The PDK used here is ASAP7 with modified .lib files: the timing, capacitance and power values were changed, while the .lef, .gds and wire RC files are unchanged. All results below are for the modified .lib, and differ from what the original PDK gives.

[src/rtl/i2c_seq_pkg.sv]
// i2c_seq_pkg: state encoding, default timing and transfer-direction constants for the sequencer
package i2c_seq_pkg;
  localparam int TIMEOUT_CYCLES_DEF = 64;
  localparam int MRST_CYCLES_DEF = 2;
  localparam logic RW_READ = 1'b1;
  localparam logic RW_WRITE = 1'b0;
  localparam logic [2:0] S_IDLE = 3'd0;
  localparam logic [2:0] S_MRST = 3'd1;
  localparam logic [2:0] S_LAUNCH = 3'd2;
  localparam logic [2:0] S_WAIT1 = 3'd3;
  localparam logic [2:0] S_WAIT2 = 3'd4;
  localparam logic [2:0] S_RESP = 3'd5;
endpackage

[src/rtl/i2c_sequencer.sv]
// i2c_sequencer: runs one I2C master transaction per command (reset master, launch, await two acks) and returns a response
module i2c_sequencer
  import i2c_seq_pkg::*;
#(
  parameter int TIMEOUT_CYCLES = TIMEOUT_CYCLES_DEF,
  parameter int MRST_CYCLES = MRST_CYCLES_DEF
) (
  input  logic       clk,
  input  logic       reset,
  input  logic       cmd_valid,
  output logic       cmd_ready,
  input  logic       cmd_rw,
  input  logic [6:0] cmd_addr,
  input  logic [7:0] cmd_reg,
  output logic       rsp_valid,
  input  logic       rsp_ready,
  output logic [7:0] rsp_data,
  output logic       rsp_err,
  output logic       busy,
  output logic       m_rst_n,
  output logic       m_en,
  output logic       m_start,
  output logic       m_stop,
  output logic       m_repeat_start,
  output logic       m_mode,
  output logic [6:0] m_address,
  output logic [7:0] m_register,
  input  logic       m_ack,
  input  logic [7:0] m_data
);
  localparam int CW = $clog2(TIMEOUT_CYCLES + MRST_CYCLES + 2);
  localparam logic [CW-1:0] MRST_LAST = CW'(MRST_CYCLES - 1);
  localparam logic [CW-1:0] TOUT_LAST = CW'(TIMEOUT_CYCLES - 1);
  logic [2:0] r_state, w_state_nxt;
  logic [CW-1:0] r_cnt, w_cnt_nxt;
  logic r_cmd_ready, r_ack, r_rw, r_rsp_err;
  logic [6:0] r_addr;
  logic [7:0] r_reg, r_rsp_data;
  logic w_rise, w_accept, w_done, w_op, w_enter_resp;
  assign w_rise = m_ack & ~r_ack;
  assign w_accept = (r_state == S_IDLE) & r_cmd_ready & cmd_valid;
  assign w_done = (r_state == S_WAIT2) & w_rise;
  assign w_enter_resp = (w_state_nxt == S_RESP) & (r_state != S_RESP);
  assign w_op = (r_state == S_MRST) | (r_state == S_LAUNCH) | (r_state == S_WAIT1) | (r_state == S_WAIT2);
  assign cmd_ready = r_cmd_ready;
  assign busy = r_state != S_IDLE;
  assign rsp_valid = r_state == S_RESP;
  assign rsp_data = r_rsp_data;
  assign rsp_err = r_rsp_err;
  assign m_rst_n = (r_state == S_LAUNCH) | (r_state == S_WAIT1) | (r_state == S_WAIT2);
  assign m_en = r_state == S_LAUNCH;
  assign m_start = r_state == S_LAUNCH;
  assign m_stop = w_op;
  assign m_repeat_start = 1'b0;
  assign m_mode = w_op ? r_rw : RW_WRITE;
  assign m_address = w_op ? r_addr : '0;
  assign m_register = w_op ? r_reg : '0;
  // next state and shared master-reset / timeout counter; an ack edge takes priority over expiry
  always_comb begin
    w_state_nxt = r_state;
    w_cnt_nxt = r_cnt;
    case (r_state)
      S_IDLE: begin
        w_state_nxt = w_accept ? S_MRST : S_IDLE;
        w_cnt_nxt = w_accept ? '0 : r_cnt;
      end
      S_MRST: begin
        w_state_nxt = (r_cnt == MRST_LAST) ? S_LAUNCH : S_MRST;
        w_cnt_nxt = (r_cnt == MRST_LAST) ? '0 : r_cnt + CW'(1);
      end
      S_LAUNCH: begin
        w_state_nxt = S_WAIT1;
        w_cnt_nxt = '0;
      end
      S_WAIT1, S_WAIT2: begin
        w_cnt_nxt = r_cnt + CW'(1);
        w_state_nxt = w_rise ? ((r_state == S_WAIT1) ? S_WAIT2 : S_RESP) : (r_cnt >= TOUT_LAST) ? S_RESP : r_state;
      end
      S_RESP: w_state_nxt = rsp_ready ? S_IDLE : S_RESP;
      default: w_state_nxt = S_IDLE;
    endcase
  end
  // state, counter, ack history, latched command and response registers
  always_ff @(posedge clk or negedge reset) begin
    if (!reset) begin
      r_state <= S_IDLE;
      r_cnt <= '0;
      r_cmd_ready <= 1'b0;
      r_ack <= 1'b0;
      r_rw <= 1'b0;
      r_addr <= '0;
      r_reg <= '0;
      r_rsp_data <= '0;
      r_rsp_err <= 1'b0;
    end else begin
      r_state <= w_state_nxt;
      r_cnt <= w_cnt_nxt;
      r_cmd_ready <= w_state_nxt == S_IDLE;
      r_ack <= m_ack;
      if (w_accept) begin
        r_rw <= cmd_rw;
        r_addr <= cmd_addr;
        r_reg <= cmd_reg;
      end
      if (w_enter_resp) begin
        r_rsp_data <= (w_done && r_rw == RW_READ) ? m_data : '0;
        r_rsp_err <= ~w_done;
      end
    end
  end
endmodule

[config.mk]
export PLATFORM = asap7
export DESIGN_NAME = i2c_sequencer
export DESIGN_NICKNAME = d
export VERILOG_FILES = /design/src/rtl/i2c_seq_pkg.sv /design/src/rtl/i2c_sequencer.sv
export SDC_FILE = /design/constraint.sdc
export NUM_CORES = 1
export LEC_CHECK = 0
export BUFFER_PORTS_ARGS = -buffer_cell BUFx3_ASAP7_75t_R
export CELL_PAD_IN_SITES_DETAIL_PLACEMENT = 1
export CELL_PAD_IN_SITES_GLOBAL_PLACEMENT = 2
export CORE_UTILIZATION = 37
export CORNER = TC
export CTS_CLUSTER_SIZE = 24
export DETAILED_ROUTE_END_ITERATION = 16
export HOLD_SLACK_MARGIN = 3.0
export PLACE_DENSITY_LB_ADDON = 0.1
export SYNTH_ARGS = -nofsm -noshare
export SYNTH_HDL_FRONTEND = slang
export SYNTH_SLANG_ARGS = --single-unit
export TC_NLDM_LIB_FILES = /design/modified/asap7sc7p5t_AO_RVT_TT_nldm_211120.lib /design/modified/asap7sc7p5t_INVBUF_RVT_TT_nldm_220122.lib /design/modified/asap7sc7p5t_OA_RVT_TT_nldm_211120.lib /design/modified/asap7sc7p5t_SIMPLE_RVT_TT_nldm_211120.lib /design/modified/asap7sc7p5t_SEQ_RVT_TT_nldm_220123.lib
[constraint.sdc]
# times in ps, capacitances in fF
create_clock -name clk -period 960 [get_ports clk]
set_input_delay 144 -clock clk [delete_from_list [all_inputs] [get_ports clk]]
set_output_delay 144 -clock clk [all_outputs]
set_load 2 [all_outputs]
[asap7_excerpts/config.mk]
# From asap7/config.mk (excerpt)
# The design's config.mk overrides what is set with ?=.
export DONT_USE_CELLS          = *x1p*_ASAP7* *xp*_ASAP7*
export DONT_USE_CELLS          += SDF* ICG*
export PLACE_DENSITY ?= 0.60
export MIN_ROUTING_LAYER       ?= M2
export MIN_CLK_ROUTING_LAYER   ?= M4
export MAX_ROUTING_LAYER       ?= M7
[asap7_excerpts/tech.lef]
# From asap7/lef/asap7_tech_1x_201209.lef (excerpt)
LAYER M2
  TYPE ROUTING ;
  DIRECTION HORIZONTAL ;
  WIDTH 0.018 ;
  PITCH 0.045 0.036 ;
END M2
LAYER M3
  TYPE ROUTING ;
  DIRECTION VERTICAL ;
  PITCH 0.036 ;
  WIDTH 0.018 ;
END M3
LAYER M4
  TYPE ROUTING ;
  DIRECTION HORIZONTAL ;
  PITCH 0.048 ;
  WIDTH 0.024 ;
END M4
LAYER M5
  TYPE ROUTING ;
  DIRECTION VERTICAL ;
  PITCH 0.048 ;
  WIDTH 0.024 ;
END M5
LAYER M6
  TYPE ROUTING ;
  DIRECTION HORIZONTAL ;
  PITCH 0.064 ;
  WIDTH 0.032 ;
END M6
LAYER M7
  TYPE ROUTING ;
  DIRECTION VERTICAL ;
  PITCH 0.064 ;
  WIDTH 0.032 ;
  TYPE ROUTING ;
  DIRECTION VERTICAL ;
END M7
# From asap7/lef/asap7sc7p5t_28_R_1x_220121a.lef (excerpt)
SITE asap7sc7p5t
  CLASS CORE ;
  SIZE 0.054 BY 0.270 ;
END asap7sc7p5t
[asap7_excerpts/setRC.tcl]
# From asap7/setRC.tcl (excerpt)
# kohm/um and fF/um, for estimates until the routed wires are extracted.
set_layer_rc -layer M2 -resistance 4.62311E-02 -capacitance 1.84542E-01
set_layer_rc -layer M3 -resistance 3.63251E-02 -capacitance 1.53955E-01
set_layer_rc -layer M4 -resistance 2.03083E-02 -capacitance 1.89434E-01
set_layer_rc -layer M5 -resistance 1.93005E-02 -capacitance 1.71593E-01
set_layer_rc -layer M6 -resistance 1.18619E-02 -capacitance 1.76146E-01
set_layer_rc -layer M7 -resistance 1.25311E-02 -capacitance 1.47030E-01
set_wire_rc -signal -resistance 3.23151E-02 -capacitance 1.73323E-01
set_wire_rc -clock -resistance 5.13971E-02 -capacitance 1.44549E-01
[asap7_excerpts/modified/cells.lib]
/* Modified .lib (not the original ASAP7 values) */
/* Excerpt of the modified library that the flow read. It holds, for a selection of cell families,
   the type with the most total area after synthesis. It also covers part of the worst setup path
   after synthesis. Delay tables are given for some arcs of that path, cut to the rows and columns
   near its slews and loads. Where several tables fit an arc's edges, the slowest sets its delay;
   tables that set no delay on this path are left out. Further tables are examples, with their first
   few index points only. Units and nominal conditions, the same in each file, are given once. Other
   cells, attributes and tables are omitted. */
/* /design/modified/asap7sc7p5t_AO_RVT_TT_nldm_211120.lib (modified) */
library (asap7sc7p5t_AO_RVT_TT_nldm_211120) {
  delay_model : table_lookup;
  capacitive_load_unit (1,ff);
  leakage_power_unit : "1pW";
  time_unit : "1ps";
  voltage_unit : "1V";
  input_threshold_pct_fall : 50;
  input_threshold_pct_rise : 50;
  nom_voltage : 0.7;
  output_threshold_pct_fall : 50;
  output_threshold_pct_rise : 50;
  slew_lower_threshold_pct_fall : 10;
  slew_lower_threshold_pct_rise : 10;
  slew_upper_threshold_pct_fall : 90;
  slew_upper_threshold_pct_rise : 90;
  lu_table_template (delay_template_7x7_x1) {
    variable_1 : input_net_transition;
    variable_2 : total_output_net_capacitance;
  }
  power_lut_template (power_template_7x7_x1) {
    variable_1 : input_transition_time;
    variable_2 : total_output_net_capacitance;
  }
  cell (AO21x1_ASAP7_75t_R) {
    area : 0.08748;
    leakage_power () {
      value : 150.453;
    }
    pin (Y) {
      direction : output;
      function : "(A1 * A2) + (B)";
      timing () {
        related_pin : "A1";
        timing_sense : positive_unate;
        timing_type : combinational;
        cell_rise (delay_template_7x7_x1) {
          index_1 ("5, 10");
          index_2 ("0.72, 1.44");
          values ( \
            "21.2039, 25.3657", \
            "22.6128, 26.7726" \
          );
        }
      }
      internal_power () {
        related_pin : "B";
        when : "(!A1 * !A2)";
        rise_power (power_template_7x7_x1) {
          index_1 ("5, 10, 20");
          index_2 ("0.72, 1.44, 2.88");
          values ( \
            "0.16778, 0.174509, 0.180019", \
            "0.160874, 0.167223, 0.172935", \
            "0.154108, 0.159459, 0.166667" \
          );
        }
      }
    }
    pin (A1) {
      direction : input;
      capacitance : 0.611627;
    }
    pin (A2) {
      direction : input;
      capacitance : 0.627022;
    }
    pin (B) {
      direction : input;
      capacitance : 0.627811;
    }
  }
}
/* /design/modified/asap7sc7p5t_INVBUF_RVT_TT_nldm_220122.lib (modified) */
library (asap7sc7p5t_INVBUF_RVT_TT_nldm_211120) {
  lu_table_template (delay_template_7x7_x1) {
    variable_1 : input_net_transition;
    variable_2 : total_output_net_capacitance;
  }
  cell (BUFx2_ASAP7_75t_R) {
    area : 0.0729;
    leakage_power () {
      value : 174.625;
    }
    pin (Y) {
      direction : output;
      function : "A";
      timing () {
        related_pin : "A";
        timing_sense : positive_unate;
        timing_type : combinational;
        cell_fall (delay_template_7x7_x1) {
          index_1 ("10, 20, 40");
          index_2 ("5.76, 11.52, 23.04");
          values ( \
            "25.0695, 33.5868, 50.1919", \
            "28.1736, 36.7807, 53.3776", \
            "34.061, 42.6126, 59.1357" \
          );
        }
      }
    }
    pin (A) {
      direction : input;
      capacitance : 0.464823;
    }
  }
  cell (BUFx4f_ASAP7_75t_R) {
    area : 0.11664;
    pin (Y) {
      direction : output;
      function : "A";
      timing () {
        related_pin : "A";
        timing_sense : positive_unate;
        timing_type : combinational;
        cell_fall (delay_template_7x7_x1) {
          index_1 ("20, 40");
          index_2 ("2.88, 5.76, 11.52");
          values ( \
            "20.1881, 22.8279, 27.4107", \
            "25.6504, 28.4092, 33.0787" \
          );
        }
      }
    }
    pin (A) {
      direction : input;
      capacitance : 0.873645;
    }
  }
  cell (INVx1_ASAP7_75t_R) {
    area : 0.04374;
    leakage_power () {
      value : 100.271;
    }
    pin (Y) {
      direction : output;
      function : "!A";
      timing () {
        related_pin : "A";
        timing_sense : negative_unate;
        timing_type : combinational;
        cell_rise (delay_template_7x7_x1) {
          index_1 ("5, 10, 20");
          index_2 ("0.72, 1.44, 2.88");
          values ( \
            "5.80201, 8.26665, 13.0834", \
            "7.30746, 9.75736, 14.5428", \
            "9.73829, 12.8256, 17.7783" \
          );
        }
      }
    }
    pin (A) {
      direction : input;
      capacitance : 0.613729;
    }
  }
}
/* /design/modified/asap7sc7p5t_OA_RVT_TT_nldm_211120.lib (modified) */
library (asap7sc7p5t_OA_RVT_TT_nldm_211120) {
  lu_table_template (delay_template_7x7_x1) {
    variable_1 : input_net_transition;
    variable_2 : total_output_net_capacitance;
  }
  cell (OA21x2_ASAP7_75t_R) {
    area : 0.10206;
    leakage_power () {
      value : 197.382;
    }
    pin (Y) {
      direction : output;
      function : "(A1 * B) + (A2 * B)";
      timing () {
        related_pin : "A1";
        timing_sense : positive_unate;
        timing_type : combinational;
        cell_rise (delay_template_7x7_x1) {
          index_1 ("5, 10, 20");
          index_2 ("1.44, 2.88");
          values ( \
            "31.1317, 36.5748", \
            "33.3764, 38.8158", \
            "38.2621, 43.619" \
          );
        }
      }
    }
    pin (A1) {
      direction : input;
      capacitance : 0.565778;
    }
    pin (A2) {
      direction : input;
      capacitance : 0.596589;
    }
    pin (B) {
      direction : input;
      capacitance : 0.584107;
    }
  }
}
/* /design/modified/asap7sc7p5t_SIMPLE_RVT_TT_nldm_211120.lib (modified) */
library (asap7sc7p5t_SIMPLE_RVT_TT_nldm_211120) {
  lu_table_template (delay_template_7x7_x1) {
    variable_1 : input_net_transition;
    variable_2 : total_output_net_capacitance;
  }
  power_lut_template (power_template_7x7_x1) {
    variable_1 : input_transition_time;
    variable_2 : total_output_net_capacitance;
  }
  cell (AND3x1_ASAP7_75t_R) {
    area : 0.08748;
    leakage_power () {
      value : 211.596;
    }
    pin (Y) {
      direction : output;
      function : "(A * B * C)";
      timing () {
        related_pin : "A";
        timing_sense : positive_unate;
        timing_type : combinational;
        cell_rise (delay_template_7x7_x1) {
          index_1 ("5, 10, 20");
          index_2 ("0.72, 1.44, 2.88");
          values ( \
            "17.9606, 21.0622, 26.3664", \
            "19.0232, 22.1635, 27.4069", \
            "21.3734, 24.4235, 29.7184" \
          );
        }
      }
    }
    pin (A) {
      direction : input;
      capacitance : 0.548472;
    }
    pin (B) {
      direction : input;
      capacitance : 0.514304;
    }
    pin (C) {
      direction : input;
      capacitance : 0.51363;
    }
  }
  cell (NAND2x1_ASAP7_75t_R) {
    area : 0.08748;
    leakage_power () {
      value : 119.519;
    }
    pin (Y) {
      direction : output;
      function : "(!A) + (!B)";
    }
    pin (A) {
      direction : input;
      capacitance : 0.821852;
    }
    pin (B) {
      direction : input;
      capacitance : 0.821975;
    }
  }
  cell (NAND2x2_ASAP7_75t_R) {
    area : 0.1458;
    pin (Y) {
      direction : output;
      function : "(!A) + (!B)";
      timing () {
        related_pin : "B";
        timing_sense : negative_unate;
        timing_type : combinational;
        cell_rise (delay_template_7x7_x1) {
          index_1 ("5, 10, 20, 40");
          index_2 ("1.44, 2.88, 5.76, 11.52");
          values ( \
            "9.15755, 12.4521, 18.8121, 31.1809", \
            "11.0157, 14.2799, 20.568, 32.977", \
            "14.3924, 18.1037, 24.3975, 36.7525", \
            "19.2443, 24.2316, 32.1878, 44.9526" \
          );
        }
      }
    }
    pin (A) {
      direction : input;
      capacitance : 1.5953;
    }
    pin (B) {
      direction : input;
      capacitance : 1.6928;
    }
  }
  cell (NOR2x1_ASAP7_75t_R) {
    area : 0.08748;
    leakage_power () {
      value : 116.529;
    }
    pin (Y) {
      direction : output;
      function : "(!A * !B)";
      timing () {
        related_pin : "B";
        timing_sense : negative_unate;
        timing_type : combinational;
        cell_rise (delay_template_7x7_x1) {
          index_1 ("10, 20, 40");
          index_2 ("1.44, 2.88, 5.76");
          values ( \
            "17.8212, 25.7214, 41.4509", \
            "22.1553, 30.2722, 46.0554", \
            "28.5795, 39.0048, 55.2262" \
          );
        }
      }
      internal_power () {
        related_pin : "B";
        rise_power (power_template_7x7_x1) {
          index_1 ("5, 10");
          index_2 ("0.72, 1.44, 2.88");
          values ( \
            "0.330717, 0.337199, 0.341856", \
            "0.320232, 0.330206, 0.332972" \
          );
        }
      }
    }
    pin (A) {
      direction : input;
      capacitance : 0.941278;
    }
    pin (B) {
      direction : input;
      capacitance : 0.956149;
    }
  }
  cell (OR4x1_ASAP7_75t_R) {
    area : 0.10206;
    leakage_power () {
      value : 130.576;
    }
    pin (Y) {
      direction : output;
      function : "(A) + (B) + (C) + (D)";
      timing () {
        related_pin : "A";
        timing_sense : positive_unate;
        timing_type : combinational;
        cell_rise (delay_template_7x7_x1) {
          index_1 ("5, 10");
          index_2 ("0.72, 1.44, 2.88");
          values ( \
            "13.2266, 16.231, 21.9375", \
            "14.8876, 17.8777, 23.5896" \
          );
        }
      }
    }
    pin (A) {
      direction : input;
      capacitance : 0.494825;
    }
    pin (B) {
      direction : input;
      capacitance : 0.45804;
    }
    pin (C) {
      direction : input;
      capacitance : 0.454655;
    }
    pin (D) {
      direction : input;
      capacitance : 0.470803;
    }
  }
  cell (TIEHIx1_ASAP7_75t_R) {
    area : 0.04374;
    leakage_power () {
      value : 1.7712;
    }
    pin (H) {
      direction : output;
      function : "1";
    }
  }
  cell (XNOR2x2_ASAP7_75t_R) {
    area : 0.16038;
    pin (Y) {
      direction : output;
      function : "(A * B) + (!A * !B)";
      timing () {
        related_pin : "B";
        timing_sense : negative_unate;
        timing_type : combinational;
        when : "!A";
        cell_fall (delay_template_7x7_x1) {
          index_1 ("10, 20, 40, 80");
          index_2 ("1.44, 2.88");
          values ( \
            "44.8725, 49.4343", \
            "48.1801, 52.7726", \
            "53.1239, 57.7103", \
            "60.2168, 64.77" \
          );
        }
      }
    }
    pin (A) {
      direction : input;
      capacitance : 0.943475;
    }
    pin (B) {
      direction : input;
      capacitance : 0.912138;
    }
  }
  cell (XOR2x2_ASAP7_75t_R) {
    area : 0.16038;
    leakage_power () {
      value : 361.335;
    }
    pin (Y) {
      direction : output;
      function : "(A * !B) + (!A * B)";
    }
    pin (A) {
      direction : input;
      capacitance : 0.893212;
    }
    pin (B) {
      direction : input;
      capacitance : 0.94287;
    }
  }
}
/* /design/modified/asap7sc7p5t_SEQ_RVT_TT_nldm_220123.lib (modified) */
library (asap7sc7p5t_SEQ_RVT_TT_nldm_220123) {
  lu_table_template (delay_template_7x7) {
    variable_1 : input_net_transition;
    variable_2 : total_output_net_capacitance;
  }
  power_lut_template (passive_power_template_7x1) {
    variable_1 : input_transition_time;
  }
  cell (DFFASRHQNx1_ASAP7_75t_R) {
    area : 0.37908;
    leakage_power () {
      value : 623.279;
    }
    pin (QN) {
      direction : output;
      function : "IQN";
      timing () {
        related_pin : "CLK";
        timing_sense : non_unate;
        timing_type : rising_edge;
        cell_fall (delay_template_7x7) {
          index_1 ("5, 10, 20");
          index_2 ("0.72, 1.44");
          values ( \
            "74.2891, 82.5489", \
            "76.7195, 84.9982", \
            "81.487, 89.768" \
          );
        }
      }
    }
    pin (CLK) {
      direction : input;
      capacitance : 0.388835;
      internal_power () {
        when : "(!D * !RESETN * !SETN * !QN)";
        rise_power (passive_power_template_7x1) {
          index_1 ("5, 10, 20");
          values ( \
            "0.323087, 0.319571, 0.313666" \
          );
        }
      }
    }
    pin (D) {
      direction : input;
      capacitance : 0.47181;
    }
    pin (RESETN) {
      direction : input;
      capacitance : 0.621424;
    }
    pin (SETN) {
      direction : input;
      capacitance : 0.906738;
    }
    ff (IQN,IQNN) {
      clear : "!SETN";
      clocked_on : "CLK";
      next_state : "!D";
      preset : "!RESETN";
    }
  }
}
# results with the modified .lib
## The excerpt's cells in the synthesized netlist

Cells by type:

| cell | count | area (µm²) |
|---|---|---|
| DFFASRHQNx1 | 37 | 14.026 |
| NOR2x1 | 32 | 2.799 |
| AO21x1 | 20 | 1.750 |
| AND3x1 | 9 | 0.787 |
| INVx1 | 18 | 0.787 |
| BUFx2 | 10 | 0.729 |
| OA21x2 | 7 | 0.714 |
| OR4x1 | 6 | 0.612 |
| NAND2x1 | 6 | 0.525 |
| XOR2x2 | 3 | 0.481 |
| XNOR2x2 | 2 | 0.321 |
| NAND2x2 | 1 | 0.146 |
| BUFx4f | 1 | 0.117 |
| TIEHIx1 | 1 | 0.044 |
| types not in the excerpt (15) | 32 | 4.082 |
| all cells | 185 | 27.921 |

## Slew, load and delay along the worst setup path after synthesis

OpenSTA, ideal clock, no wires.

| start of the path | value |
|---|---|
| path type | reg2out |
| launch clock arrival | 0.0 ps |

Arc by arc:

| cell | arc | edge in and out | slew at the input (ps) | load capacitance (fF) | arc delay (ps) | output arrival (ps) |
|---|---|---|---|---|---|---|
| DFFASRHQNx1 | CLK->QN | rise->fall | 0.0 | 0.87 | 73.6 | 73.6 |
| BUFx4f | A->Y | fall->fall | 32.1 | 6.85 | 27.1 | 100.7 |
| NAND2x2 | B->Y | fall->rise | 14.6 | 5.13 | 21.0 | 121.7 |
| XNOR2x2 | B->Y | rise->fall | 38.9 | 2.06 | 54.8 | 176.5 |
| BUFx2 | A->Y | fall->fall | 18.0 | 8.35 | 31.4 | 207.9 |
| BUFx2 | A->Y | fall->fall | 28.3 | 9.20 | 35.7 | 243.6 |
| NOR2x1 | B->Y | fall->rise | 30.9 | 2.00 | 29.3 | 272.9 |

| end of the path | value |
|---|---|
| arrival time | 272.9 ps |
| required time | 816.0 ps |
| slack | 543.1 ps |

# results with the modified .lib
==> results.py <==
metrics = {
    "grt": {
        "first_global_vias": 1954,
        "grt_max_degree": 38,
        "grt_usage_pct": 6.38,
        "grt_pass1_wl_um": 912,
        "gr-total-overflow": 0,
    },
    "floorplan": {
        "row_count": 31,
        "die_height_um": 10.7,
        "dieArea_um2": 114,
        "start_util_pct": 38.6,
        "core_region_area_um2": 72.3,
        "io_pins": 62,
        "die_x_um": 10.7,
    },
    "sta": {
        "fin_crit_sh_pct": 56.3,
        "setup_tns_ps": 0,
        "max_freq_mhz": 1850,
        "skew_ps": 4.74,
        "slew_violations": 0,
        "relSlewSlack_pct": 29.9,
        "setup_ws_ps": 419,
        "setup_viol": 0,
        "tightest_slew_ps": 224,
        "fin_crit_ps": 541,
        "hold_viol": 0,
        "rsz0062_at_grt": "false",
    },
    "setup_path": {
        "worstReg2RegEnd": "r_cnt[4]",
        "r2r_start": "r_state[0]",
        "cp.depth": 4,
        "timing.critical_path.cells": "NAND2x2, XNOR2x2, NOR2x1, BUFx3",
        "crit_fanout": 21,
        "worst-path-buf-inv": 1,
        "worstRegToRegCells": 5,
        "worst_setup_path_end_kind": "primary output",
        "required_ps": 816,
        "cp-start-kind": "flop",
        "r2r_setup_slack_ps": 519,
        "cpPeakStageDelay_ps": 137,
        "worstPathArrival_ps": 397,
        "crit_family": "flip-flops",
        "crit_type": "flop to primary output",
        "crit_slowest_cell": "DFFASRHQNx1",
    },
    "worst_hold_path": {
        "min_path_cells": 1,
        "hold_class": "flop to flop",
        "worstHoldStart": "rsp_err",
        "hold_end": "rsp_err",
    },
    "route": {
        "drc": 0,
        "vias": 1964,
        "drt_pre_antenna_iters": 4,
        "drtIter0Drc": 46,
        "detail-route-antenna-nets": 0,
        "via_per_inst": 5.78,
        "wl_per_cell_um": 1.70,
        "drt_wl_total_um": 577,
    },
    "synthesis": {
        "ys_seq_elements": 37,
        "ys_warn_count": 1,
        "synth_top_area_cell": "DFFASRHQNx1",
        "yosysSeqAreaShare_pct": 50.2,
        "synth_cell_types": 29,
        "syn_inst": 185,
        "synth.avg_cell_area_um2": 0.151,
        "synth_area_leaders": "DFFASRHQNx1, NOR2x1, AO21x1",
        "synth_area_um2": 27.9,
        "synth_top_area_share_pct": 50.2,
    },
    "cts": {
        "cts_max_path_buffers": 2,
        "clkTransAtPathRegs_ps": 28,
        "cts_root_buf": "BUFx2",
        "postCtsSetupBuffers": 0,
        "postCtsHoldBufs": 0,
        "insertion_delay_ps": 44,
        "htree_levels": 2,
        "cts_tree": "built",
        "clock-sinks": 37,
        "cts_buffers": 5,
        "cts.repair.resized": 0,
    },
    "layout": {
        "multi_input_area_um2": 12.2,
        "area_delta_synth_final_pct": 30.9,
        "seq_area_um2": 14.0,
        "n_fill_cell": 500,
        "nets": 306,
        "final_core_util_pct": 50.5,
        "final_common_cell": "BUFx3",
        "layout_common_cells": "BUFx3, DFFASRHQNx1, TIEHIx1",
        "insertedDiodeCount": 0,
        "layout-drive-gt1-share_pct": 37.4,
    },
    "placed_design": {
        "pre_cts_ws_ps": 473,
        "dp_hpwl_um": 432,
        "place.gp.congestion": 0.559,
        "port_buffers": 60,
    },
    "power_and_ir_drop": {
        "vdd_drop_max_mv": 1.63,
        "p_leak_nw": 40.1,
        "p_per_area_nw_per_um2": 7710,
    },
    "status": {
        "outcome": "finished clean",
    },
    "run": {
        "max_cap_viol_count": 0,
    },
}
## layer usage
| layer | track usage [%] | up-vias | wire length (um) |
|---|---|---|---|
| M1 | - | 754 | - |
| M5 | 2.48 | 0 | 35 |
| M3 | 12.3 | 102 | 273 |
| M6 | 0 | 0 | 0 |
| M7 | 0 | - | 0 |
| M2 | 13.3 | 1065 | 215 |
| M4 | 3.32 | 43 | 53 |
## stage by stage
step | power, W | cells | cell area (um2) | hold WS, ps
finish | 0.000282 | 340 | 36.5 | 86.0
global route | 0.000293 | 340 | 36.5 | 83.4
CTS | 0.000284 | 340 | 36.5 | 86.0
detailed placement | 0.000258 | 332 | 35.7 | 87.2
global placement | 0.000257 | 332 | 35.7 | 86.9
floorplan | 0.000217 | 221 | 29.5 | 83.0
## synth_stat cells (all sizes together)
library cell  instances
BUF                  11
NAND3                 1
AO22                  8
OR2                   3
NOR2                 32
AO21                 20
INV                  18
OR3                   2
OR4                   6
AOI21                 1
OA21                  7
AND5                  1
AND3                  9
DFFASRHQN            37
NOR3                  1
NAND2                 7
AOI22                 1
XOR2                  3
TIELO                 1
AO211                 1
OAI21                 2
OA211                 3
TIEHI                 1
AO31                  1
AND2                  6
XNOR2                 2
## worst max-delay path by stage
| stage | startpoint | to | slack [ps] |
|---|---|---|---|
| after detailed placement | r_state[0] | m_mode | 473 |
| after CTS | r_state[0] | m_mode | 413 |
| after floorplan | r_state[1] | m_address[4] | 543 |
| final | r_state[0] | m_mode | 419 |
| after global routing | r_state[0] | m_register[5] | 399 |
| after global placement | r_state[0] | m_mode | 471 |
## report_power, final
part / internal (W) / switching (W) / leakage, nW / total (W)
Sequential: 0.0000788 / 0.0000176 / 13.0 / 0.0000963
Combinational: 0.0000901 / 0.0000682 / 25.9 / 0.000158
Clock: 0.0000137 / 0.0000134 / 1.27 / 0.0000271
## cell type report
cell class / count / share of cell area, %
multi-input cells: 117 / 33.3
inverters: 18 / 2.15
well taps: 62 / 4.95
clock buffers: 8 / 2.27
tie cells: 38 / 4.55
flip-flops and latches: 37 / 38.4
repair buffers: 60 / 14.4
## cells by family after synthesis
| family | count (synthesis) | synth area share, % |
|---|---|---|
| compound gates | 44 | 17.7 |
| xor+xnor | 5 | 2.87 |
| buf+inv | 29 | 5.85 |
| flops | 37 | 50.2 |
| other cells | 2 | 0.313 |
| simple gates | 68 | 23.0 |
Power figures use the tool's default switching activity.
